### src/rtl/sccb_pkg.sv
// SCCB init sequencer shared types and camera register constants.
package sccb_pkg;

  typedef enum logic [2:0] {
    S_BOOT,
    S_FETCH,
    S_ISSUE,
    S_WAIT,
    S_GAP,
    S_SETTLE,
    S_DONE,
    S_FAIL
  } sccb_state_t;

  localparam logic [7:0]  ENT_DELAY = 8'hFF;
  localparam logic [15:0] ENT_END   = 16'hFFFF;

  localparam logic [7:0] REG_CLKRC    = 8'h11;
  localparam logic [7:0] REG_COM7     = 8'h12;
  localparam logic [7:0] REG_HSTART   = 8'h17;
  localparam logic [7:0] REG_HSTOP    = 8'h18;
  localparam logic [7:0] REG_TSLB     = 8'h3A;
  localparam logic [7:0] REG_COM15    = 8'h40;
  localparam logic [7:0] REG_RGB444   = 8'h8C;

  localparam logic [7:0] COM7_RESET   = 8'h80;
  localparam logic [7:0] COM7_RGB     = 8'h04;
  localparam logic [7:0] COM15_RGB565 = 8'hD0;

endpackage

### src/rtl/sccb_init_rom.sv
// Camera init table: index -> {reg, val}; delay and end entries use reg FF.
module sccb_init_rom
  import sccb_pkg::*;
#(
  parameter int IW = 6
)(
  input  logic [IW-1:0] idx,
  output logic [15:0]   ent
);

  logic [7:0] a;
  assign a = 8'(idx);

  always_comb begin
    unique case (a)
      8'd0:    ent = {REG_COM7, COM7_RESET};
      8'd1:    ent = {ENT_DELAY, 8'h20};
      8'd2:    ent = {REG_CLKRC, 8'h01};
      8'd3:    ent = {REG_COM7, COM7_RGB};
      8'd4:    ent = {REG_COM15, COM15_RGB565};
      8'd5:    ent = {REG_RGB444, 8'h00};
      8'd6:    ent = {REG_TSLB, 8'h04};
      8'd7:    ent = {ENT_DELAY, 8'h00};
      8'd8:    ent = {REG_HSTART, 8'h13};
      8'd9:    ent = {REG_HSTOP, 8'h01};
      default: ent = ENT_END;
    endcase
  end

endmodule

### src/rtl/sccb_init_sequencer.sv
// Walks the init ROM and issues one SCCB write per entry via i2c_control,
// with boot hold-off, inter-write gaps, table delays and NACK retries.
module sccb_init_sequencer
  import sccb_pkg::*;
#(
  parameter logic [7:0]  DEV_ADDR    = 8'h42,
  parameter int          NUM_ENTRIES = 64,
  parameter logic [23:0] BOOT_WAIT   = 24'd1_000_000,
  parameter logic [15:0] GAP_CYCLES  = 16'd2000,
  parameter logic [15:0] DELAY_UNIT  = 16'd50_000,
  parameter int          MAX_RETRY   = 3,
  localparam int         IW          = $clog2(NUM_ENTRIES)
)(
  input  logic          clk,
  input  logic          res,
  input  logic          start,
  output logic          i2c_req,
  output logic [7:0]    i2c_dev,
  output logic [7:0]    i2c_reg,
  output logic [7:0]    i2c_data,
  input  logic          i2c_done,
  input  logic          i2c_nack,
  output logic          cfg_busy,
  output logic          cfg_done,
  output logic          cfg_error,
  output logic [IW-1:0] cfg_index
);

  localparam int          RW   = $clog2(MAX_RETRY + 2);
  localparam logic [RW-1:0] MR = RW'(MAX_RETRY);
  localparam logic [IW-1:0] LAST = IW'(NUM_ENTRIES - 1);

  sccb_state_t   state;
  logic [23:0]   cnt;
  logic [7:0]    dval;
  logic [RW-1:0] retry;
  logic          last;
  logic [15:0]   rom_q;
  logic [23:0]   delay_cyc;
  logic [23:0]   gap_end;

  sccb_init_rom #(.IW(IW)) u_rom (
    .idx (cfg_index),
    .ent (rom_q)
  );

  assign i2c_dev   = DEV_ADDR;
  assign delay_cyc = 24'(dval) * 24'(DELAY_UNIT);
  assign gap_end   = {8'd0, GAP_CYCLES};

  always_ff @(posedge clk or posedge res) begin
    if (res) begin
      state     <= S_BOOT;
      cnt       <= '0;
      dval      <= '0;
      retry     <= '0;
      last      <= 1'b0;
      i2c_req   <= 1'b0;
      i2c_reg   <= '0;
      i2c_data  <= '0;
      cfg_busy  <= 1'b1;
      cfg_done  <= 1'b0;
      cfg_error <= 1'b0;
      cfg_index <= '0;
    end else begin
      unique case (state)
        S_BOOT: begin
          if (cnt == BOOT_WAIT) begin
            cnt   <= '0;
            state <= S_FETCH;
          end else begin
            cnt <= cnt + 24'd1;
          end
        end
        S_FETCH: begin
          dval <= rom_q[7:0];
          cnt  <= '0;
          if (rom_q == ENT_END) begin
            state    <= S_DONE;
            cfg_busy <= 1'b0;
            cfg_done <= 1'b1;
          end else if (rom_q[15:8] == ENT_DELAY) begin
            state <= S_SETTLE;
          end else begin
            state    <= S_ISSUE;
            i2c_req  <= 1'b1;
            i2c_reg  <= rom_q[15:8];
            i2c_data <= rom_q[7:0];
          end
        end
        S_ISSUE: state <= S_WAIT;
        S_WAIT: begin
          if (i2c_done) begin
            i2c_req <= 1'b0;
            cnt     <= '0;
            if (!i2c_nack) begin
              retry <= '0;
              last  <= (cfg_index == LAST);
              state <= S_GAP;
              if (cfg_index != LAST)
                cfg_index <= cfg_index + IW'(1);
            end else if (retry != MR) begin
              retry <= retry + RW'(1);
              last  <= 1'b0;
              state <= S_GAP;
            end else begin
              state     <= S_FAIL;
              cfg_busy  <= 1'b0;
              cfg_error <= 1'b1;
            end
          end
        end
        S_GAP: begin
          if (cnt + 24'd1 >= gap_end) begin
            cnt <= '0;
            if (last) begin
              state    <= S_DONE;
              cfg_busy <= 1'b0;
              cfg_done <= 1'b1;
            end else begin
              state <= S_FETCH;
            end
          end else begin
            cnt <= cnt + 24'd1;
          end
        end
        // A zero delay still spends this one cycle here.
        S_SETTLE: begin
          if (cnt >= delay_cyc) begin
            cnt <= '0;
            if (cfg_index == LAST) begin
              state    <= S_DONE;
              cfg_busy <= 1'b0;
              cfg_done <= 1'b1;
            end else begin
              cfg_index <= cfg_index + IW'(1);
              state     <= S_FETCH;
            end
          end else begin
            cnt <= cnt + 24'd1;
          end
        end
        S_DONE, S_FAIL: begin
          if (start) begin
            state     <= S_FETCH;
            cfg_index <= '0;
            retry     <= '0;
            last      <= 1'b0;
            cfg_busy  <= 1'b1;
            cfg_done  <= 1'b0;
            cfg_error <= 1'b0;
          end
        end
        default: state <= S_BOOT;
      endcase
    end
  end

endmodule

### config.mk
export PLATFORM = asap7
export DESIGN_NAME = sccb_init_sequencer
export DESIGN_NICKNAME = d
export VERILOG_FILES = /design/src/rtl/sccb_pkg.sv /design/src/rtl/sccb_init_rom.sv /design/src/rtl/sccb_init_sequencer.sv
export SDC_FILE = /design/constraint.sdc
export NUM_CORES = 1
export LEC_CHECK = 0
export BUFFER_PORTS_ARGS = -buffer_cell BUFx2_ASAP7_75t_R
export CELL_PAD_IN_SITES_DETAIL_PLACEMENT = 1
export CELL_PAD_IN_SITES_GLOBAL_PLACEMENT = 2
export CORE_AREA = 1 1 16.8 17
export CORNER = BC
export DETAILED_ROUTE_END_ITERATION = 10
export DIE_AREA = 0 0 17.8 18
export GPL_TIMING_DRIVEN = 0
export PLACE_DENSITY = 0.79
export RECOVER_POWER = 100
export SLEW_MARGIN = 40
export SYNTH_ARGS = -nofsm -noshare
export SYNTH_HDL_FRONTEND = slang
export SYNTH_SLANG_ARGS = --single-unit
### constraint.sdc
# times in ps, capacitances in fF
create_clock -name clk -period 700 [get_ports clk]
set_input_delay 0 -clock clk [delete_from_list [all_inputs] [get_ports clk]]
set_output_delay 0 -clock clk [all_outputs]
set_load 1 [all_outputs]
-- After elaboration in Yosys (flattened, before gate mapping)
Memory sizes are Yosys's and may differ from the RTL's.
Index checks and enable logic that the tools add are counted.
- add/subtract/negate cells: 3
- multipliers: 1
- order comparisons: 2
- equality and inequality tests: 29
- multiplexer cells: 59
- bitwise gates (word level): 2
- reduce and logical (&&, ||, !) cells: 18
- operators by type and width (cell ; count):
    case mux 24 bit (5 select lines) ; 1
    2-to-1 mux 24 bit ; 4
    2-to-1 mux 3 bit ; 13
    2-to-1 mux 6 bit ; 6
    inequality test 2 bit (second input constant) ; 15
    adder 24 x 1 -> 24 bit (second input constant) ; 1
    == test 24 x 20 -> 1 bit (second input constant) ; 1
    greater-or-equal comparator 24 x 11 -> 1 bit (second input constant) ; 1
    greater-or-equal comparator 24 bit ; 1
    2-to-1 mux 1 bit ; 24
    case mux 3 bit (7 select lines) ; 1
    multiplier 8 x 12 -> 20 bit (second input constant) ; 1
    case mux 6 bit (3 select lines) ; 1
    == test 16 bit (second input constant) ; 1
    2-to-1 mux 16 bit ; 1
    AND reduction 7 bit ; 2
    == test 3 bit (second input constant) ; 4
    AND reduction 10 bit ; 1
    AND reduction 5 bit ; 2
    nonzero test 5 bit ; 2
    == test 8 bit (second input constant) ; 1
    AND reduction 4 bit ; 2
    adder 6 x 1 -> 6 bit (second input constant) ; 1
    == test 3 x 2 -> 1 bit (second input constant) ; 2
    other kinds (20) ; 25
- register bits: 65
- memory bits (read-only): 256
- bits of input ports: 5
- word-level logic and storage cells: 127
- memories: 1
- memories (memory ; words ; width ; rd ports ; clocked after Yosys merged registers in ; write ports ; line ; RTL):
    (no name shown) ; 16 ; 16 ; 1 ; 0 ; 0 ; sccb_init_rom.sv:15 ; unique case (a)

-- Longest topological paths before layout
Gate-level depths: netlist of run 1.
- depth in word-level cells: 6
- gate-level depth with buffers: 22
- mapped depth without buffers: 18

-- By module
Synthesis of run 1 repeated with hierarchy kept, for this count alone.
- cell total of the unflattened synthesis: 893
- area total of the unflattened synthesis: 108.315 um2
- modules (own cells, without submodules) (module ; instances ; cells each ; area each (um2)):
    sccb_init_sequencer ; 1 ; 838 ; 102.804
    sccb_init_rom ; 1 ; 55 ; 5.511

-- Least setup slack after synthesis of run 1
OpenSTA, ideal clock, no wires.
- path kind: register to register
- from: register dval[3]
- to: register cfg_done
- arrival: 526.8 ps
- required time: 684.3 ps
- path slack: 157.5 ps
- cell stages (with the launch flop): 18
- clock period less this slack: 542.5 ps
- cell sequence: DFFASRHQNx1 BUFx2 BUFx2 XNOR2x2 FAx1 FAx1 NOR3x1 XNOR2x2 AO211x2 AND5x1 OR4x1 OR3x1 XNOR2x2 OR5x1 OA221x2 AO21x1 OR4x1 AOI22x1
- word-level cells in the longest chain between the ends: 4
- ends and longest elaborated chain (what ; line ; RTL):
    start: declaration ; sccb_init_sequencer.sv:35 ; logic [7:0] dval;
    start signal: assignment ; sccb_init_sequencer.sv:76 ; dval <= rom_q[7:0];
    multiplier 8 x 12 -> 20 bit ; sccb_init_sequencer.sv:48 ; assign delay_cyc = 24'(dval) * 24'(DELAY_UNIT);
    greater-or-equal comparator 24 bit ; sccb_init_sequencer.sv:129 ; if (cnt >= delay_cyc) begin
    inequality test 2 bit (no source line) ; n/a ;
    AND reduction 7 bit (no source line) ; n/a ;
    end signal: assignment ; sccb_init_sequencer.sv:62 ; cfg_done <= 1'b0;
    end signal: assignment ; sccb_init_sequencer.sv:134 ; cfg_done <= 1'b1;
    end signal: assignment ; sccb_init_sequencer.sv:150 ; cfg_done <= 1'b0;
    end: declaration ; sccb_init_sequencer.sv:24 ; output logic cfg_done,
Every way passes these cells.
A chain may end at the register's enable or synchronous reset.

-- Worst setup path in the final report of run 1
- from: register dval[3]
- to: register cnt[8]
- word-level cells in the longest chain between the ends: 4
- ends and longest elaborated chain (what ; line ; RTL):
    multiplier 8 x 12 -> 20 bit ; sccb_init_sequencer.sv:48 ;
    greater-or-equal comparator 24 bit ; sccb_init_sequencer.sv:129 ;
    2-to-1 mux 24 bit ; sccb_init_sequencer.sv:129 ;
    case mux 24 bit (5 select lines) ; sccb_init_sequencer.sv:66 ; unique case (state)
    end signal: assignment ; sccb_init_sequencer.sv:72 ; cnt <= cnt + 24'd1;
    end signal: assignment ; sccb_init_sequencer.sv:124 ; cnt <= cnt + 24'd1;
    end signal: assignment ; sccb_init_sequencer.sv:140 ; cnt <= cnt + 24'd1;
    end: declaration ; sccb_init_sequencer.sv:34 ; logic [23:0] cnt;
Every way passes these cells.

==> key figures, run 1 <==
Die
  – Number of core rows: 58
  – Core area: 247 µm²
  – DIE AREA: 320 µm²
  – Initial Util: 40.5%
  – IO Pins: 39
  – Die Width: 17.8 µm
  – Die Height: 18 µm

Synthesis
  – Adder-cell share of the synthesized area: 4.07%
  – Syn_area_per_cell: 0.123 µm²
  – Post-Synthesis Cells: slightly above 800
  – Top FF cell, synth: DFFASRHQNx1
  – Yosys warnings: 1
  – Simple-gate portion of the synthesized area: between 20% and 30%
  – Compound-gate portion of the synthesized area: 26.2%
  – Sequential fraction of the synthesis area: about 25%
  – Post-synthesis register bit count: 65
  – Distinct cells, synth: 44
  – XOR/XNOR Fraction of Synth Area: 9.94%
  – Cell Area, Synth: 100 µm²
  – Ys async rst share: 100%
  – Largest family of logic cells by synthesized area: simple AND/OR/NAND/NOR gates

Final layout
  – Area Growth Syn to Fin: 11.3%
  – Final core utilization: 45.1%
  – Share of cells above drive strength 1: 36.2%
  – Fillers: approximately 1.7k
  – Design area: 111 µm²
  – Number of flip-flops in the largest register: 24
  – Inserted Diodes: 0
  – Final nets: 951
  – Largest Register: cnt

Global route
  – Largest net degree at the start of global routing: 37
  – GR Util All Layers: 9.29%
  – Vias in the first global route: 7632
  – First-pass GRT wire length: 3890 µm
  – Total grt overflow: 0

STA
  – Fmax: 1610 MHz
  – Worst-Margin Slew: 124 ps
  – Clk_skew: 4.45 ps
  – Fin. max-slew vios: 0
  – RSZ-0062 raised after global routing: no
  – Min cycle time layout: around 620 ps
  – Final Hold Viols: 0
  – Final period util: approximately nine tenths
  – Slew HR: 61.2%
  – Setup-failing EPs final: 0
  – Fin Setup TNS: 0 ps

Routing
  – Final WL: 2450 µm
  – Vias: around 7.9k
  – Drt drc: 0
  – Drt initial violations: 164
  – DR pass1 iterations: 4
  – Post-DRT Antenna Nets: 0
  – Routed WL per cell: roughly 2.3 µm
  – Vias/cell: 7.43

Clock network
  – TritonCTS clock tree: done
  – Post-CTS sizing: 0
  – Num CTS Buffers: 9
  – Clock Root Buffer: BUFx4
  – Clk pin slew, worst setup/hold paths: 22 ps
  – CTS max path bufs: 2
  – CTS H-Tree Depth: 3
  – Worst-Skew Late Latency: 50 ps
  – CTS sink count: 65

Run status
  – Status: complete, no violations

Place
  – Routability Congestion: 0.570
  – IO Port Bufs: 30
  – Dpl hpwl: 1950 µm
  – Placed Instance Area: 109 µm²

Critical path
  – Max FO, Critical Path: 10
  – Worst Setup Start Kind: flip-flop
  – Crit Path Class: flip-flop to flip-flop
  – CP Capture Type: flip-flop
  – Data required, critical path: 742 ps
  – Worst EP arrival: 663 ps

Flow run
  – # Max-Cap Violations: 0

Min path
  – Hold Crit Class: input port to flip-flop
[Yosys cell counts (all sizes together), types with 6 or more instances]
cell | n | area, µm²
OA211 | 20 | 2.33
MAJ | 17 | 2.23
OR2 | 29 | 2.54
OA31 | 6 | 1.31
AND4 | 25 | 2.55
OR3 | 43 | 3.76
AO21 | 62 | 5.44
XNOR2 | 50 | 8.02
AOI21 | 16 | 1.87
AND5 | 7 | 0.816
AO22 | 10 | 1.31
NOR2 | 33 | 2.89
AND2 | 40 | 3.50
AO32 | 9 | 1.05
AO221 | 14 | 2.04
OR4 | 19 | 1.94
FA | 9 | 1.84
AND3 | 39 | 3.41
XOR2 | 12 | 1.92
OAI21 | 20 | 2.33
OR5 | 6 | 0.700
DFFASRHQN | 65 | 24.6
OA21 | 38 | 3.88
INV | 96 | 4.24
NAND2 | 39 | 3.41
BUF | 55 | 4.27
[worst max-delay path, cell delays in order, from the launching register on]
cell and delay, ps:
DFFASRHQNx1 59, BUFx2 34, BUFx2 34, XNOR2x2 32
FAx1 26, FAx1 84, NOR3x1 38, XNOR2x2 31
AO211x2 19, NAND2x1 13, AND5x1 31, OR3x1 18
XNOR2x2 26, OR5x1 34, OA221x2 35, AO21x1 23
BUFx2 27, AO21x1 19, AO32x1 22
[cell usage in the layout (no fill, tap or decap), drive strengths merged, types with 17 or more instances in the layout]
cell,count
BUF,109
INV,101
TIEHI,67
DFFASRHQN,65
AO21,62
XNOR2,50
OR3,43
AND2,40
AND3,39
NAND2,39
OA21,38
NOR2,33
OR2,29
AND4,25
OAI21,20
OA211,20
OR4,19
MAJ,17
[final cells by class]
| cell class | instances | area (µm²) | area share (%) |
|---|---|---|---|
| sequential | 65 | 24.6 | 22.1 |
| inverter | 96 | 4.24 | 3.81 |
| buffer | 55 | 4.18 | 3.76 |
| tap | 116 | 3.38 | 3.04 |
| clock inverter | 5 | 0.437 | 0.393 |
| timing repair buffer | 43 | 3.13 | 2.82 |
| tie | 73 | 3.19 | 2.87 |
| clock buffer | 11 | 1.33 | 1.19 |
| multi-input combinational | 594 | 66.8 | 60.0 |
[metrics by stage]
stage | setup slack (ps) | hold slack (ps) | std cells
2_1_floorplan | 157 | 6.60 | 883
3_3_place_gp | 104 | 23.9 | 1029
3_5_place_dp | 97.7 | 17.1 | 1030
4_1_cts | 95.9 | 0.187 | 1058
5_1_grt | 67.9 | 0.0796 | 1058
6_report | 79.5 | 1.55 | 1058
[timing repair]
item                                   CTS  global route
setup buffers                            0             0
endpoints found under the hold margin   55             0
hold buffers                            12             0
[kinds of logic (layout without fill, tap and decap cells)]
| group | after synthesis | count (layout) |
|---|---|---|
| xor+xnor | 62 | 62 |
| flops | 65 | 65 |
| fa+ha+maj | 26 | 26 |
| compound gates | 219 | 219 |
| other cells | 2 | 73 |
| buf+inv | 151 | 210 |
| simple gates | 287 | 287 |
[layer usage]
metal / global-route usage [%] / wire (µm) / vias to the layer above
M5: 1.48 / 33 / 0
M3: 21.1 / 1320 / 313
M6: 0 / 0 / 0
M1: - / - / 3010
M7: 0 / 0 / -
M4: 1.82 / 144 / 36
M2: 20.3 / 945 / 4507
[path summary, 6_finish.rpt]
kind | endpoint | cells after the start | start | slack, ps
min in group asynchronous | last$_DFFE_PP0P_ | 6 | res | 20
min | cfg_error$_DFFE_PP0P_ | 5 | start | 2
max | cnt[8]$_DFFE_PP0P_ | 18 | dval[3]$_DFFE_PP0P_ | 80
max reg2reg | cnt[8]$_DFFE_PP0P_ | 18 | dval[3]$_DFFE_PP0P_ | 80
min reg2reg | i2c_reg[7]$_DFFE_PP0P_ | 1 | i2c_reg[7]$_DFFE_PP0P_ | 39
max in group asynchronous | cfg_busy$_DFFE_PP1P_ | 6 | res | 635
Power of run 1 is not shown: default switching activity piles up to over one toggle a cycle in this logic, so the estimate is an artifact.
==> run 2, diff against run 1 <==
- BUFFER_PORTS_ARGS: -buffer_cell BUFx2_ASAP7_75t_R -> default
- CORE_AREA: 1 1 16.8 17 -> 1 1 16.4 16.6
- DIE_AREA: 0 0 17.8 18 -> 0 0 17.4 17.6
- DONT_BUFFER_PORTS: default -> 1
- PLACE_DENSITY: 0.79 -> 0.89
==> key figures, run 2 (synthesized netlist as in run 1, its figures left out) <==
Run status
  – Status: complete, no violations

Critical path
  – R2r setup slk: 87 ps
  – CP Capture Type: flip-flop
  – R2R Path Start: dval[3]$_DFFE_PP0P_
  – Crit Path Class: flip-flop to flip-flop
  – Data required, critical path: 737 ps
  – Worst EP arrival: 650 ps
  – R2R cell count: 18
  – Worst flop-to-flop path endpoint: cfg_done$_DFFE_PP0P_
  – Max FO, Critical Path: 10
  – Worst Setup Start Kind: flip-flop

Die
  – Initial Util: 42.4%
  – Die Height: 17.6 µm
  – IO Pins: 39
  – Die Width: around 17 µm
  – DIE AREA: 306 µm²
  – Number of core rows: 57
  – Core area: about 240 µm²

STA
  – Clk_skew: 4.58 ps
  – Fin. max-slew vios: 0
  – Final Hold Viols: 0
  – Slew HR: 61.6%
  – Worst-Margin Slew: 123 ps
  – RSZ-0062 raised after global routing: no
  – Fin Setup TNS: 0 ps
  – Worst hold slack: 2.73 ps
  – Setup-failing EPs final: 0
  – Final period util: 87.6%
  – Fmax: 1630 MHz
  – Min cycle time layout: 613 ps

Final layout
  – Multi-input combinational cell area: 66.8 µm²
  – Number of flip-flops in the largest register: 24
  – Register area: 24.6 µm²
  – Inserted Diodes: 0
  – Most frequent cells in the layout: 93 x INVx1, 69 x BUFx2, 67 x TIEHIx1, 65 x DFFASRHQNx1, 62 x AO21x1
  – Commonest non-fill, non-tap cell in the layout: INVx1
  – Design area: 110 µm²
  – Area Growth Syn to Fin: 9.72%
  – Final nets: 930
  – Share of cells above drive strength 1: 34.9%
  – Fin cells: 1035
  – Largest Register: cnt
  – Fillers: 1625

Clock network
  – Clk pin slew, worst setup/hold paths: roughly 20 ps
  – Clock Root Buffer: BUFx4
  – # hold bufs at CTS: 20
  – CTS H-Tree Depth: 3
  – Post-CTS sizing: 0
  – TritonCTS clock tree: done
  – Worst-Skew Late Latency: 50 ps
  – Num CTS Buffers: 9
  – CTS max path bufs: 2
  – Setup repair bufs after CTS: 0
  – CTS sink count: 65

Min path
  – Hold Crit Class: input port to flip-flop
  – Hold EP: cfg_error$_DFFE_PP0P_
  – Min-delay src: start
  – Hold Path Depth: 5

Global route
  – First-pass GRT wire length: 3760 µm
  – GR Util All Layers: 9.42%
  – Largest net degree at the start of global routing: 26
  – Vias in the first global route: 7360
  – Total grt overflow: 0

Routing
  – Drt drc: 0
  – Routed WL per cell: 2.28 µm
  – Drt initial violations: a little under 200
  – Vias: roughly 7.8k
  – DR pass1 iterations: 4
  – Post-DRT Antenna Nets: 0
  – Final WL: between 2000 and 2500 µm
  – Vias/cell: between 7 and 8

Place
  – IO Port Bufs: 0
  – Routability Congestion: 0.562
  – Dpl hpwl: about 1800 µm
  – Placed insts: 999
  – Placed Instance Area: about 110 µm²

Flow run
  – # Max-Cap Violations: 0
## run 2: cell types whose count changed in the layout (fill, tap and decap cells not counted), sizes merged
cell  before  now
BUF      109   88
## run 2: worst max-delay path, cell delays in order (launching register included)
cell and delay [ps]:
DFFASRHQNx1 58, BUFx2 34, BUFx2 35, XNOR2x2 32, FAx1 25, FAx1 82
NOR3x1 37, XNOR2x2 31, AO211x2 18, NAND2x1 13, AND5x1 31, OR3x1 17
XNOR2x2 26, OR5x1 33, OA221x2 35, AO21x1 29, OR4x1 31, AOI22x1 11
BUFx2 16
## run 2: worst max path at each step
stage	start	to	slack (ps)	depth (start not counted)
2_1_floorplan	dval[3]$_DFFE_PP0P_	cfg_done$_DFFE_PP0P_	157	17
3_3_place_gp	dval[3]$_DFFE_PP0P_	cfg_done$_DFFE_PP0P_	106	17
3_5_place_dp	dval[3]$_DFFE_PP0P_	cfg_done$_DFFE_PP0P_	103	17
4_1_cts	dval[3]$_DFFE_PP0P_	cfg_done$_DFFE_PP0P_	87	18
5_1_grt	dval[3]$_DFFE_PP0P_	cfg_done$_DFFE_PP0P_	65	18
6_report	dval[3]$_DFFE_PP0P_	cfg_done$_DFFE_PP0P_	87	18
## run 2: cell type report
class | count | share of cell area [%]
plain buffers | 55 | 3.81
tie cells | 73 | 2.91
repair buffers | 22 | 1.46
well taps | 114 | 3.03
flip-flops and latches | 65 | 22.4
inverters | 96 | 3.89
clock buffers | 11 | 1.21
clock inverters | 5 | 0.398
multi-input cells | 594 | 60.9
## run 2: routing by layer
layer  GRT usage (%)  vias up  part of all wire, %  wire (µm)
M1                 -     2968                    -          -
M6                 0        0                    0          0
M7                 0        -                    0          0
M3              20.7      337                   52       1230
M2              21.6     4457                   40        938
M5              1.34        0                  1.3         30
M4              1.76       34                  6.9        162
## run 2: through the flow
step	setup WS (ps)	utilization, %
CTS	87.1	46.8
floorplan	157	-
global placement	106	45.1
global route	65.4	46.5
detailed placement	103	45.4
finish	87.1	46.5
Power of run 2 is left out for the same reason.
